This run uses the IHP SG13G2 PDK with a modified .lib file. The gates' delay, capacitance and power values were changed, so the results differ from those of the original IHP SG13G2. The other PDK files (.lef, .gds, wire RC) are unchanged.

File: config.mk
export PLATFORM = ihp-sg13g2
export DESIGN_NAME = muldiv_sequencer_flat
export DESIGN_NICKNAME = d
export VERILOG_FILES = /design/src/rtl/muldiv_sequencer_if.sv /design/src/rtl/muldiv_sequencer.sv /design/src/flat_wrapper.sv
export SDC_FILE = /design/constraint.sdc
export NUM_CORES = 2
export LEC_CHECK = 0
export BUFFER_PORTS_ARGS = -buffer_cell sg13g2_buf_4
export CORE_UTILIZATION = 25
export CTS_BUF_LIST = sg13g2_buf_16
export DETAILED_ROUTE_END_ITERATION = 8
export LIB_FILES = /design/modified/sg13g2_stdcell_typ_1p20V_25C.lib
export SLEW_MARGIN = 0
export SYNTH_ARGS = -nofsm -noshare
export SYNTH_HDL_FRONTEND = slang
export SYNTH_SLANG_ARGS = --single-unit
export TNS_END_PERCENT = 10
File: constraint.sdc
create_clock -name clk -period 11.5 [get_ports clk]
set_clock_uncertainty 0.1 [all_clocks]
set_input_delay 1.725 -clock clk [delete_from_list [all_inputs] [get_ports clk]]
set_output_delay 1.725 -clock clk [all_outputs]
set_load 0.02 [all_outputs]
File: src/rtl/muldiv_sequencer_if.sv
// muldiv_sequencer_if: EX-stage handshake between the pipeline and the RV32M sequencer
interface muldiv_sequencer_if #(parameter int XLEN = 32);
    logic            start;
    logic            flush;
    logic [2:0]      func3;
    logic [XLEN-1:0] op_a;
    logic [XLEN-1:0] op_b;
    logic            stall;
    logic [XLEN-1:0] result;
    logic            result_valid;
    modport master (output start, flush, func3, op_a, op_b, input stall, result, result_valid);
    modport slave  (input start, flush, func3, op_a, op_b, output stall, result, result_valid);
endinterface

File: src/rtl/muldiv_sequencer.sv
// muldiv_sequencer: RV32M multiply/divide sequencer; MULDIV_DIV_FASTPATH_EN enables the early-out for div-by-zero and signed overflow
module muldiv_sequencer #(
    parameter int XLEN        = 32,
    parameter int MUL_LATENCY = 2
) (
    input logic               clk,
    input logic               rst_n,
    muldiv_sequencer_if.slave bus
);
    localparam int CMAX = (XLEN > MUL_LATENCY) ? XLEN : MUL_LATENCY;
    localparam int CW   = (CMAX > 2) ? $clog2(CMAX) : 1;

    typedef enum logic [1:0] {IDLE, MUL, DIV, DONE} state_t;

    state_t            state, nxt;
    logic [CW-1:0]     cnt;
    logic [1:0]        f3;
    logic [XLEN-1:0]   a, quo, rem, dvs;
    logic [2*XLEN-1:0] prod;
    logic              neg_q, neg_r, div0, ovf;

    logic              accept, sdiv_in, div0_in, ovf_in, fast, sa_m, sb_m, ge;
    logic [XLEN-1:0]   ma_in, mb_in, fast_res, q_n, r_n, q_fix, r_fix, mul_sel, div_sel;
    logic [XLEN:0]     trial, diff;
    logic [2*XLEN-1:0] ae, be, p_full;

    assign accept  = state == IDLE && bus.start && !bus.flush;
    assign sdiv_in = bus.func3[2] & ~bus.func3[0];
    assign ma_in   = (sdiv_in & bus.op_a[XLEN-1]) ? -bus.op_a : bus.op_a;
    assign mb_in   = (sdiv_in & bus.op_b[XLEN-1]) ? -bus.op_b : bus.op_b;
    assign div0_in = bus.op_b == '0;
    assign ovf_in  = sdiv_in && bus.op_a == {1'b1, {(XLEN-1){1'b0}}} && &bus.op_b;
    assign fast_res = bus.func3[1] ? (div0_in ? bus.op_a : '0) : (div0_in ? '1 : bus.op_a);

`ifdef MULDIV_DIV_FASTPATH_EN
    assign fast = bus.func3[2] & (div0_in | ovf_in);
`else
    assign fast = 1'b0;
`endif

    // MULH/MULHSU treat rs1 as signed, only MULH treats rs2 as signed; MUL's low half is sign-agnostic
    assign sa_m   = bus.func3[1:0] != 2'b11 && bus.op_a[XLEN-1];
    assign sb_m   = bus.func3[1:0] == 2'b01 && bus.op_b[XLEN-1];
    assign ae     = {{XLEN{sa_m}}, bus.op_a};
    assign be     = {{XLEN{sb_m}}, bus.op_b};
    assign p_full = ae * be;

    // one restoring step: shift the next dividend bit into rem, keep the subtraction if it did not borrow
    assign trial = {rem, quo[XLEN-1]};
    assign diff  = trial - {1'b0, dvs};
    assign ge    = !diff[XLEN];
    assign q_n   = {quo[XLEN-2:0], ge};
    assign r_n   = ge ? diff[XLEN-1:0] : trial[XLEN-1:0];

    assign q_fix   = div0 ? '1 : ovf ? a : (neg_q ? -q_n : q_n);
    assign r_fix   = div0 ? a : ovf ? '0 : (neg_r ? -r_n : r_n);
    assign div_sel = f3[1] ? r_fix : q_fix;
    assign mul_sel = f3 == 2'b00 ? prod[XLEN-1:0] : prod[2*XLEN-1:XLEN];

    // state register
    always_ff @(posedge clk) begin
        if (!rst_n) state <= IDLE;
        else        state <= nxt;
    end

    // next state and the combinational pipeline stall
    always_comb begin
        nxt = state;
        case (state)
            IDLE:    nxt = accept ? (fast ? DONE : (bus.func3[2] ? DIV : MUL)) : IDLE;
            MUL:     nxt = cnt == '0 ? DONE : MUL;
            DIV:     nxt = cnt == '0 ? DONE : DIV;
            default: nxt = IDLE;
        endcase
        if (bus.flush) nxt = IDLE;
        bus.stall = rst_n & (state == MUL || state == DIV || accept);
    end

    // operand latch, iteration counter, divide datapath and registered result
    always_ff @(posedge clk) begin
        if (!rst_n) begin
            cnt              <= '0;
            f3               <= '0;
            a                <= '0;
            quo              <= '0;
            rem              <= '0;
            dvs              <= '0;
            prod             <= '0;
            neg_q            <= 1'b0;
            neg_r            <= 1'b0;
            div0             <= 1'b0;
            ovf              <= 1'b0;
            bus.result       <= '0;
            bus.result_valid <= 1'b0;
        end else begin
            bus.result_valid <= nxt == DONE;
            if (accept) begin
                f3    <= bus.func3[1:0];
                a     <= bus.op_a;
                prod  <= p_full;
                quo   <= ma_in;
                dvs   <= mb_in;
                rem   <= '0;
                neg_q <= sdiv_in & (bus.op_a[XLEN-1] ^ bus.op_b[XLEN-1]);
                neg_r <= sdiv_in & bus.op_a[XLEN-1];
                div0  <= div0_in;
                ovf   <= ovf_in;
                cnt   <= bus.func3[2] ? CW'(XLEN - 1) : CW'(MUL_LATENCY - 1);
            end
            if (state == MUL || state == DIV) cnt <= cnt - CW'(1);
            if (state == DIV) begin
                quo <= q_n;
                rem <= r_n;
            end
            if (nxt == DONE) bus.result <= state == MUL ? mul_sel : state == DIV ? div_sel : fast_res;
        end
    end
endmodule

File: src/flat_wrapper.sv
// flat-port wrapper written by rule: the top's interface ports become plain ports
module muldiv_sequencer_flat 
#(
    parameter int XLEN        = 32,
    parameter int MUL_LATENCY = 2
)
  (clk, rst_n, bus_start, bus_flush, bus_func3, bus_op_a, bus_op_b, bus_stall, bus_result, bus_result_valid);
  muldiv_sequencer_if #(.XLEN(XLEN)) bus_i ();
  input logic clk;
  input logic rst_n;
  input wire logic [$bits(bus_i.start)-1:0] bus_start;
  input wire logic [$bits(bus_i.flush)-1:0] bus_flush;
  input wire logic [$bits(bus_i.func3)-1:0] bus_func3;
  input wire logic [$bits(bus_i.op_a)-1:0] bus_op_a;
  input wire logic [$bits(bus_i.op_b)-1:0] bus_op_b;
  output wire logic [$bits(bus_i.stall)-1:0] bus_stall;
  output wire logic [$bits(bus_i.result)-1:0] bus_result;
  output wire logic [$bits(bus_i.result_valid)-1:0] bus_result_valid;
  assign bus_i.start = bus_start;
  assign bus_i.flush = bus_flush;
  assign bus_i.func3 = bus_func3;
  assign bus_i.op_a = bus_op_a;
  assign bus_i.op_b = bus_op_b;
  assign bus_stall = bus_i.stall;
  assign bus_result = bus_i.result;
  assign bus_result_valid = bus_i.result_valid;
  muldiv_sequencer #(.XLEN(XLEN), .MUL_LATENCY(MUL_LATENCY)) u_core (.clk(clk), .rst_n(rst_n), .bus(bus_i));
endmodule
File: ihp-sg13g2_excerpts/config.mk
# Some lines of ihp-sg13g2/config.mk
# A value set with ?= is a default, which the design's own settings replace.
export DONT_USE_CELLS += \
sg13g2_lgcp_1 \
sg13g2_sighold \
sg13g2_slgcp_1 \
sg13g2_dfrbp_2
export MIN_ROUTING_LAYER    ?= Metal2
export MAX_ROUTING_LAYER    ?= Metal5
File: ihp-sg13g2_excerpts/tech.lef
# Some lines of ihp-sg13g2/lef/sg13g2_tech.lef
LAYER Metal1
  TYPE ROUTING ;
  DIRECTION HORIZONTAL ;
  PITCH 0.42 ;
  WIDTH 0.16 ;
END Metal1
LAYER Metal2
  TYPE ROUTING ;
  DIRECTION VERTICAL ;
  PITCH 0.48 ;
  WIDTH 0.20 ;
END Metal2
LAYER Metal3
  TYPE ROUTING ;
  DIRECTION HORIZONTAL ;
  PITCH 0.42 ;
  WIDTH 0.20 ;
END Metal3
LAYER Metal4
  TYPE ROUTING ;
  DIRECTION VERTICAL ;
  PITCH 0.48 ;
  WIDTH 0.20 ;
END Metal4
LAYER Metal5
  TYPE ROUTING ;
  DIRECTION HORIZONTAL ;
  PITCH 0.42 ;
  WIDTH 0.20 ;
END Metal5
# Some lines of ihp-sg13g2/lef/sg13g2_stdcell.lef
SITE CoreSite
  CLASS CORE ;
  SIZE 0.48 BY 3.78 ;
END CoreSite
File: ihp-sg13g2_excerpts/setRC.tcl
# Some lines of ihp-sg13g2/setRC.tcl
# kohm/um and pF/um, for estimates until the routed wires are extracted.
set_layer_rc -layer Metal2 -resistance 2.53519E-03 -capacitance 1.69121E-04
set_layer_rc -layer Metal3 -resistance 1.54329E-03 -capacitance 1.82832E-04
set_layer_rc -layer Metal4 -resistance 6.31424E-04 -capacitance 1.66454E-04
set_layer_rc -layer Metal5 -resistance 6.84051E-04 -capacitance 8.57431E-05
set_wire_rc -signal -resistance 2.07259E-03 -capacitance 1.73072E-04
set_wire_rc -clock -resistance 2.48603E-03 -capacitance 1.44812E-04
File: ihp-sg13g2_excerpts/modified/cells.lib
/* modified .lib (not the original values) */
/* An excerpt, not the whole library; the values are the modified ones that the flow read. It holds,
   for a selection of cell families, the type with the most instances after synthesis. Some cells of
   the worst setup path after synthesis are included. Some of that path's arcs have their delay
   table, with only the index points near the path's slews and loads. Of an arc's conditions, only
   those that set its delay on the path are kept. Further tables are examples, with their first few
   index points only. Everything else is left out. */
/* /design/modified/sg13g2_stdcell_typ_1p20V_25C.lib (modified) */
library (sg13g2_stdcell_typ_1p20V_25C) {
  delay_model : table_lookup;
  capacitive_load_unit (1,pf);
  leakage_power_unit : "1pW";
  time_unit : "1ns";
  voltage_unit : "1V";
  input_threshold_pct_fall : 50;
  input_threshold_pct_rise : 50;
  nom_voltage : 1.2;
  output_threshold_pct_fall : 50;
  output_threshold_pct_rise : 50;
  slew_lower_threshold_pct_fall : 20;
  slew_lower_threshold_pct_rise : 20;
  slew_upper_threshold_pct_fall : 80;
  slew_upper_threshold_pct_rise : 80;
  power_lut_template (POWER_7x7ds1) {
    variable_1 : input_transition_time;
    variable_2 : total_output_net_capacitance;
  }
  lu_table_template (TIMING_DELAY_7x7ds1) {
    variable_1 : input_net_transition;
    variable_2 : total_output_net_capacitance;
  }
  power_lut_template (passive_POWER_7x1ds1) {
    variable_1 : input_transition_time;
  }
  cell (sg13g2_a21oi_1) {
    area : 9.072;
    cell_leakage_power : 149.965;
    pin (Y) {
      direction : "output";
      function : "!((A1*A2)+B1)";
      max_capacitance : 0.3;
      timing () {
        related_pin : "A2";
        timing_sense : negative_unate;
        timing_type : combinational;
        cell_fall (TIMING_DELAY_7x7ds1) {
          index_1 ("0.174, 0.3294, 0.6408");
          index_2 ("0.001, 0.0234");
          values ( \
            "0.150902, 0.343073", \
            "0.194347, 0.431074", \
            "0.253427, 0.568958" \
          );
        }
      }
    }
    pin (A1) {
      direction : "input";
      capacitance : 0.00229058;
    }
    pin (A2) {
      direction : "input";
      capacitance : 0.00231761;
    }
    pin (B1) {
      direction : "input";
      capacitance : 0.0021875;
    }
  }
  cell (sg13g2_and2_1) {
    area : 9.072;
    cell_leakage_power : 253.202;
    pin (X) {
      direction : "output";
      function : "(A*B)";
      max_capacitance : 0.3;
      timing () {
        related_pin : "B";
        timing_sense : positive_unate;
        timing_type : combinational;
        cell_rise (TIMING_DELAY_7x7ds1) {
          index_1 ("0.0966, 0.174, 0.3294");
          index_2 ("0.001, 0.0234, 0.039");
          values ( \
            "0.147584, 0.24855, 0.311837", \
            "0.178147, 0.280851, 0.34422", \
            "0.222233, 0.328596, 0.391852" \
          );
        }
      }
    }
    pin (A) {
      direction : "input";
      capacitance : 0.00213575;
    }
    pin (B) {
      direction : "input";
      capacitance : 0.00213034;
    }
  }
  cell (sg13g2_buf_1) {
    area : 7.2576;
    cell_leakage_power : 150.031;
    pin (X) {
      direction : "output";
      function : "A";
      max_capacitance : 0.3;
      timing () {
        related_pin : "A";
        timing_sense : positive_unate;
        timing_type : combinational;
        cell_fall (TIMING_DELAY_7x7ds1) {
          index_1 ("0.0966, 0.174, 0.3294");
          index_2 ("0.001, 0.0234");
          values ( \
            "0.133351, 0.221732", \
            "0.164457, 0.255004", \
            "0.207051, 0.303559" \
          );
        }
      }
    }
    pin (A) {
      direction : "input";
      capacitance : 0.00208232;
    }
  }
  cell (sg13g2_dfrbpq_1) {
    area : 48.9888;
    cell_leakage_power : 520.726;
    pin (Q) {
      direction : "output";
      function : "IQ";
      max_capacitance : 0.3;
      timing () {
        related_pin : "CLK";
        timing_sense : non_unate;
        timing_type : rising_edge;
        cell_rise (TIMING_DELAY_7x7ds1) {
          index_1 ("0.0186, 0.0966, 0.174");
          index_2 ("0.001, 0.0234");
          values ( \
            "0.161001, 0.228203", \
            "0.199699, 0.267493", \
            "0.226139, 0.293807" \
          );
        }
      }
    }
    pin (CLK) {
      direction : "input";
      capacitance : 0.00240962;
      internal_power () {
        rise_power (passive_POWER_7x1ds1) {
          index_1 ("0.0186, 0.0966, 0.174");
          values ( \
            "0.00894791, 0.00863501, 0.00865639" \
          );
        }
      }
    }
    pin (D) {
      direction : "input";
      capacitance : 0.00123507;
    }
    pin (RESET_B) {
      direction : "input";
      capacitance : 0.00442539;
    }
    ff (IQ,IQN) {
      clear : "RESET_B'";
      clocked_on : "CLK";
      next_state : "D";
    }
  }
  cell (sg13g2_inv_1) {
    area : 5.4432;
    cell_leakage_power : 82.5342;
    pin (Y) {
      direction : "output";
      function : "!(A)";
      max_capacitance : 0.3;
      timing () {
        related_pin : "A";
        timing_sense : negative_unate;
        timing_type : combinational;
        cell_rise (TIMING_DELAY_7x7ds1) {
          index_1 ("0.0186, 0.0966");
          index_2 ("0.001, 0.0234, 0.039");
          values ( \
            "0.0329035, 0.135835, 0.205019", \
            "0.0637334, 0.203806, 0.275747" \
          );
        }
      }
    }
    pin (A) {
      direction : "input";
      capacitance : 0.00212191;
    }
  }
  cell (sg13g2_mux2_1) {
    area : 18.144;
    cell_leakage_power : 337.484;
    pin (X) {
      direction : "output";
      function : "(!S*A0)+(S*A1)";
      max_capacitance : 0.3;
      timing () {
        related_pin : "A0";
        timing_sense : positive_unate;
        timing_type : combinational;
        cell_rise (TIMING_DELAY_7x7ds1) {
          index_1 ("0.0186, 0.0966, 0.174");
          index_2 ("0.001, 0.0234");
          values ( \
            "0.0754296, 0.142855", \
            "0.109336, 0.177079", \
            "0.13241, 0.201005" \
          );
        }
      }
    }
    pin (A0) {
      direction : "input";
      capacitance : 0.00194638;
    }
    pin (A1) {
      direction : "input";
      capacitance : 0.00201923;
    }
    pin (S) {
      direction : "input";
      capacitance : 0.00353522;
    }
  }
  cell (sg13g2_nand2_1) {
    area : 7.2576;
    cell_leakage_power : 148.679;
    pin (Y) {
      direction : "output";
      function : "!(A*B)";
      max_capacitance : 0.3;
      timing () {
        related_pin : "A";
        timing_sense : negative_unate;
        timing_type : combinational;
        cell_fall (TIMING_DELAY_7x7ds1) {
          index_1 ("0.0186, 0.0966");
          index_2 ("0.001, 0.0234, 0.039");
          values ( \
            "0.0400986, 0.165109, 0.249884", \
            "0.0703985, 0.220247, 0.306135" \
          );
        }
      }
      internal_power () {
        related_pin : "B";
        rise_power (POWER_7x7ds1) {
          index_1 ("0.0186, 0.0966, 0.174");
          index_2 ("0.001, 0.0234, 0.039");
          values ( \
            "0.00117007, 0.00125857, 0.00124377", \
            "0.00107857, 0.00117692, 0.00118003", \
            "0.00114835, 0.00113993, 0.00116218" \
          );
        }
      }
    }
    pin (A) {
      direction : "input";
      capacitance : 0.00256848;
    }
    pin (B) {
      direction : "input";
      capacitance : 0.00265053;
    }
  }
  cell (sg13g2_nor2_1) {
    area : 7.2576;
    cell_leakage_power : 82.9235;
    pin (Y) {
      direction : "output";
      function : "!(A+B)";
      max_capacitance : 0.3;
      timing () {
        related_pin : "A";
        timing_sense : negative_unate;
        timing_type : combinational;
        cell_rise (TIMING_DELAY_7x7ds1) {
          index_1 ("0.0186, 0.0966, 0.174");
          index_2 ("0.001, 0.0234");
          values ( \
            "0.0629219, 0.259375", \
            "0.0984159, 0.30606", \
            "0.117702, 0.346794" \
          );
        }
      }
    }
    pin (A) {
      direction : "input";
      capacitance : 0.00228051;
    }
    pin (B) {
      direction : "input";
      capacitance : 0.00218929;
    }
  }
  cell (sg13g2_o21ai_1) {
    area : 9.072;
    cell_leakage_power : 230.485;
    pin (Y) {
      direction : "output";
      function : "!((A1+A2)*B1)";
      max_capacitance : 0.3;
      timing () {
        related_pin : "A2";
        timing_sense : negative_unate;
        timing_type : combinational;
        cell_rise (TIMING_DELAY_7x7ds1) {
          index_1 ("0.0186, 0.0966, 0.174, 0.3294");
          index_2 ("0.001, 0.0234, 0.039");
          values ( \
            "0.0976679, 0.361328, 0.540639", \
            "0.146789, 0.420827, 0.600726", \
            "0.181265, 0.478948, 0.659578", \
            "0.231004, 0.586992, 0.778267" \
          );
        }
      }
    }
    pin (A1) {
      direction : "input";
      capacitance : 0.0034727;
    }
    pin (A2) {
      direction : "input";
      capacitance : 0.00344082;
    }
    pin (B1) {
      direction : "input";
      capacitance : 0.00330592;
    }
  }
  cell (sg13g2_or2_1) {
    area : 9.072;
    cell_leakage_power : 153.959;
    pin (X) {
      direction : "output";
      function : "(A+B)";
      max_capacitance : 0.3;
      timing () {
        related_pin : "B";
        timing_sense : positive_unate;
        timing_type : combinational;
        cell_rise (TIMING_DELAY_7x7ds1) {
          index_1 ("0.0186, 0.0966, 0.174");
          index_2 ("0.001, 0.0234");
          values ( \
            "0.0495812, 0.111925", \
            "0.0820464, 0.145053", \
            "0.102403, 0.16621" \
          );
        }
      }
    }
    pin (A) {
      direction : "input";
      capacitance : 0.0017775;
    }
    pin (B) {
      direction : "input";
      capacitance : 0.00165393;
    }
  }
  cell (sg13g2_tiehi) {
    area : 7.2576;
    cell_leakage_power : 98.7124;
    pin (L_HI) {
      direction : "output";
      function : "1";
    }
  }
  cell (sg13g2_xnor2_1) {
    area : 14.5152;
    cell_leakage_power : 354.476;
    pin (Y) {
      direction : "output";
      function : "!(A^B)";
      max_capacitance : 0.3;
      timing () {
        related_pin : "B";
        timing_sense : positive_unate;
        timing_type : combinational;
        when : "A";
        cell_fall (TIMING_DELAY_7x7ds1) {
          index_1 ("0.0186, 0.0966");
          index_2 ("0.001, 0.0234");
          values ( \
            "0.0841697, 0.190932", \
            "0.121631, 0.231217" \
          );
        }
      }
      internal_power () {
        related_pin : "B";
        rise_power (POWER_7x7ds1) {
          index_1 ("0.0186, 0.0966");
          index_2 ("0.001, 0.0234, 0.039");
          values ( \
            "0.00715919, 0.00712944, 0.00696702", \
            "0.00685572, 0.00699761, 0.00696313" \
          );
        }
      }
    }
    pin (A) {
      direction : "input";
      capacitance : 0.00382282;
    }
    pin (B) {
      direction : "input";
      capacitance : 0.00346005;
    }
  }
}
The following results are with the modified .lib, not the original.
## Use of the excerpt's cells after synthesis

Cells by type:

| library cell | number | area (um^2) |
|---|---|---|
| nand2_1 | 1990 | 14442.6 |
| xnor2_1 | 1881 | 27303.1 |
| o21ai_1 | 1104 | 10015.5 |
| buf_1 | 971 | 7047.1 |
| nor2_1 | 879 | 6379.4 |
| a21oi_1 | 777 | 7048.9 |
| and2_1 | 312 | 2830.5 |
| or2_1 | 271 | 2458.5 |
| inv_1 | 253 | 1377.1 |
| dfrbpq_1 | 238 | 11659.3 |
| mux2_1 | 55 | 997.9 |
| tiehi | 1 | 7.3 |
| other types (27) | 2775 | 33474.3 |
| all cells | 11507 | 125041.6 |

## Cell delays on the worst setup path before layout

OpenSTA, ideal clock, no wires.

| launch | value |
|---|---|
| kind | input port to flip-flop |
| input arrival | 1.7250 ns |

Arc by arc:

| library cell | timing arc | edges | slew at the input (ns) | fanout | load (pF) | cell delay (ns) | arrival at the output (ns) |
|---|---|---|---|---|---|---|---|
| buf_2 | A->X | rise->rise | 0.0000 | 3 | 0.0130 | 0.1020 | 1.8270 |
| buf_8 | A->X | rise->rise | 0.0585 | 10 | 0.0269 | 0.1332 | 1.9602 |
| nand2_1 | A->Y | rise->fall | 0.0446 | 3 | 0.0081 | 0.0927 | 2.0529 |
| xnor2_1 | A->Y | fall->fall | 0.0821 | 1 | 0.0034 | 0.1295 | 2.1824 |
| xnor2_1 | B->Y | fall->fall | 0.0541 | 1 | 0.0024 | 0.1078 | 2.2903 |
| buf_2 | A->X | fall->fall | 0.0502 | 5 | 0.0139 | 0.1454 | 2.4356 |
| o21ai_1 | A2->Y | fall->rise | 0.0551 | 1 | 0.0028 | 0.1419 | 2.5776 |
| nand4_1 | D->Y | rise->fall | 0.1185 | 1 | 0.0034 | 0.1778 | 2.7554 |
| xor2_1 | B->X | fall->fall | 0.1077 | 3 | 0.0097 | 0.1633 | 2.9186 |
| o21ai_1 | A1->Y | fall->rise | 0.1035 | 1 | 0.0024 | 0.1794 | 3.0981 |
| buf_2 | A->X | rise->rise | 0.1192 | 5 | 0.0118 | 0.1832 | 3.2813 |
| a21o_1 | A2->X | rise->rise | 0.0621 | 1 | 0.0024 | 0.1779 | 3.4592 |
| [... 26 more ...] | - | - | - | - | - | - | - |
| buf_1 | A->X | rise->rise | 0.0400 | 3 | 0.0067 | 0.1181 | 7.8824 |
| or2_1 | B->X | rise->rise | 0.0597 | 1 | 0.0022 | 0.0702 | 7.9526 |
| a221oi_1 | A1->Y | rise->fall | 0.0206 | 1 | 0.0021 | 0.0940 | 8.0465 |
| buf_1 | A->X | fall->fall | 0.1192 | 3 | 0.0080 | 0.1700 | 8.2166 |
| o21ai_1 | A1->Y | fall->rise | 0.0586 | 2 | 0.0058 | 0.1923 | 8.4088 |
| a21oi_1 | A2->Y | rise->fall | 0.1775 | 2 | 0.0065 | 0.1993 | 8.6081 |
| o21ai_1 | A2->Y | fall->rise | 0.1243 | 2 | 0.0062 | 0.2252 | 8.8333 |
| a22oi_1 | A2->Y | rise->fall | 0.1857 | 1 | 0.0032 | 0.1864 | 9.0197 |
| o21ai_1 | A2->Y | fall->rise | 0.1077 | 2 | 0.0074 | 0.2311 | 9.2508 |
| xnor2_1 | A->Y | rise->fall | 0.1990 | 1 | 0.0032 | 0.1313 | 9.3822 |
| o21ai_1 | A2->Y | fall->rise | 0.0677 | 1 | 0.0022 | 0.1428 | 9.5249 |
| and2_1 | B->X | rise->rise | 0.1098 | 1 | 0.0012 | 0.1538 | 9.6787 |

| at the end point | value |
|---|---|
| arrival time | 9.6787 ns |
| data required time | 11.2757 ns |
| setup slack | 1.5970 ns |

The following results are with the modified .lib, not the original.
==> summary.md <==
| Metric | Value |
|---|---|
| Fmax | 0.0871 GHz |
| Initial Utilization | 25.2% |
| Hold_buf cts | 0 |
| Most frequent cells in the layout | buf_1, nand2_1, xnor2_1 |
| Arrival time at the worst endpoint | 11.67 ns |
| GRT Total Usage | 7.05% |
| Final setup fails | 0 |
| Crit Path Max Fanout | 8 |
| Routed len/inst | 24.9 um |
| Cells after Synth | 11500 |
| Syn avg cell area | 10.9 sq um |
| Most common cell after layout, fill and taps aside | buf_1 |
| CP startpoint kind | input port |
| Cell area after synthesis | 0.125 sq mm |
| FF+latch area | 0.0117 sq mm |
| Slew @ Worst Pin | 1.20 ns |
| Synth warnings | 1 |
| First DRT Iteration DRCs | 4569 |
| Synth cell types | 39 |
| Max-cap violations | 0 |
| Setup CP Type | in -> reg |
| GPL Wtd Cong | 0.494 |
| Die area | 0.551 sq mm |
| Worst skew pair latency | 0.45 ns |
| Clock root buffer | buf_16 |
| Detailed Routing Iterations Pass 1 | 5 |
| Fin crit share | 99.8% |
| Launching point of the worst reg2reg path | u_core.dvs[0] |
| Required @ worst endpoint | 11.69 ns |
| Vias | 76000 |
| Reg clk slew, reported paths | 0.04 ns |
| Largest net degree at the start of global routing | 9 |
| Worst reg-to-reg setup slack | 0.84 ns |
| Worst path max stage delay | 0.36 ns |
| Worst min path class | reg -> reg |
| R2R depth | 43 |
| Layout net count | 12900 |
| Vias per inst | 5.93 |
| Final hold violation count | 0 |
| First-pass GRT wire length | 475 mm |
| Max clock buf depth | 3 |
| DPL Wire Length | 276 mm |
| Status | completed |
| Antenna diodes | 0 |
| Crit path to | u_core.prod[17] |
| Worst Setup SP | bus_op_b[9] |
| Tap Count | 0 |
| GRT overflow | 0 |
| Crit. End Element | register |
| Drt drc | 0 |
| Yosys top cell by area | xnor2_1 |
| CP max-delay cell | o21ai_1 |
| Core Util, Final | 27.6% |
| Most frequent CP cell | buf_1 |
| Area fraction of the dominant cell type after synthesis | 21.8% |
| DRT antenna net count | 0 |
| Flop and latch count out of synthesis | 238 |
| Reg-to-reg critical path endpoint | u_core.bus.result[27] |
| Slew Limit Fails | 0 |
| Syn-to-layout area delta | 9.56% |
| H-tree lvl count | 3 |
| TritonCTS Buffers | 39 |
| Register area share after synthesis | 9.32% |
| Ports | 105 |
| Proportion of layout cells with a drive suffix above 1 | 4.28% |
| Die Ht | 742 um |
| TritonCTS clock tree | done |
| Minimum clock period | 11.48 ns |
| FP Rows | 186 |
| FILL cells | 35000 |
| Vias in the first global route | 71100 |
| Initial antenna violation count | 3 |
| Core Area | 0.497 sq mm |
| Die X | 742 um |
| Pins over their fanout limit | 0 |
| TritonCTS Sinks | 238 |
| Port buffer count | 104 |
| RSZ-0062 raised after global routing | yes |
| Area of the multi-input gates | 0.0989 sq mm |
| Rel. slew slack | 52.3% |
| Final wirelength | 319 mm |
| Synth top area cells | xnor2_1, nand2_1, dfrbpq_1, o21ai_1, xor2_1 |
| Main flop type after synthesis | dfrbpq_1 |
-- kinds of logic (layout without fill, tap and decap cells) --
family	after synthesis	in the layout	share of synthesized area (%)
xor+xnor	2456	2456	28.5
mux	55	55	0.798
flops	238	238	9.32
buf+inv	1706	2782	11.9
compound gates	2512	2512	19.8
simple gates	4539	4539	29.7
other cells	1	238	0.00580
-- area by class of cell --
class / instances / area share, %
Clock buffer: 41 / 1.36
Clock inverter: 1 / 0.00530
Inverter: 256 / 1.02
Multi-Input combinational cell: 9562 / 72.2
Sequential cell: 238 / 8.51
Tie cell: 238 / 1.26
Timing Repair Buffer: 2484 / 15.7
-- critical path: cells and delay by family --
family                    cells  cell delay, ns
buffers and inverters        49            6.60
xor gates and xnor gates      4            0.77
and+or+nand+nor               2            0.40
AOI/OAI and AO/OA             9            2.15
-- cells in the mapped netlist, drive strengths merged (14+ instances only) --
library cell     n
nand3b          18
buf           1450
inv            256
and2           312
a221oi         120
xor2           575
mux2            55
a22oi          277
nand2         1993
nand3          198
and4            14
a21oi          786
or2            271
xnor2         1881
o21ai         1104
dfrbpq         238
and3            57
a21o           225
or3             48
nand2b         202
nor2b          130
nor3           171
nor4            34
nor2           880
nand4          201
-- registers in the layout (all words and copies together), names as in the netlist --
register	count
u_core.neg_q	1
u_core.f3	2
u_core.ovf	1
u_core.cnt	5
u_core.quo	32
u_core.rem	32
u_core.bus.result_valid	1
u_core.div0	1
u_core.bus.result	32
u_core.neg_r	1
u_core.prod	64
u_core.a	32
u_core.state	2
u_core.dvs	32
-- what timing repair did --
action / 4_1_cts / 5_1_grt
resized for setup: 0 / 181
setup buffers: 0 / 138
endpoints found under the hold margin: 0 / 0
setup endpoints to repair: 0 / 22
-- per-stage QoR --
step / worst slack, ns / TNS [ns] / instance area (sq um) / cells / hold WS [ns]
after floorplan: 1.60 / 0 / 127000 / 11700 / 0.198
after global placement: -0.515 / -0.990 / 133000 / 12600 / 0.234
after detailed placement: -0.476 / -1.90 / 133000 / 12600 / 0.241
after CTS: 0.0145 / 0 / 135000 / 12700 / 0.250
after global routing: -0.504 / -1.64 / 137000 / 12800 / 0.274
final: 0.0204 / 0 / 137000 / 12800 / 0.249
-- layer usage --
metal / global-route usage, % / part of all wire (%) / vias to the layer above / wire (um)
Metal4: 0.354 / 6.3 / 49 / 20000
Metal2: 15.8 / 47 / 34000 / 149000
Metal5: 0.0170 / 0.13 / - / 410
Metal1: - / - / 39800 / -
Metal3: 12.3 / 47 / 2161 / 149000
-- how the worst min path moves through the flow --
stage                         start               to  slack [ns]  cells past startpoint
floorplan           u_core.prod[63]  u_core.prod[63]        0.20                      2
global placement    u_core.prod[19]  u_core.prod[19]        0.23                      2
detailed placement  u_core.prod[19]  u_core.prod[19]        0.24                      2
CTS                 u_core.prod[19]  u_core.prod[19]        0.25                      2
global route        u_core.prod[19]  u_core.prod[19]        0.27                      2
finish              u_core.prod[19]  u_core.prod[19]        0.25                      2
Power is not shown: default switching activity piles up to over one toggle a cycle in this logic, so the estimate is an artifact.
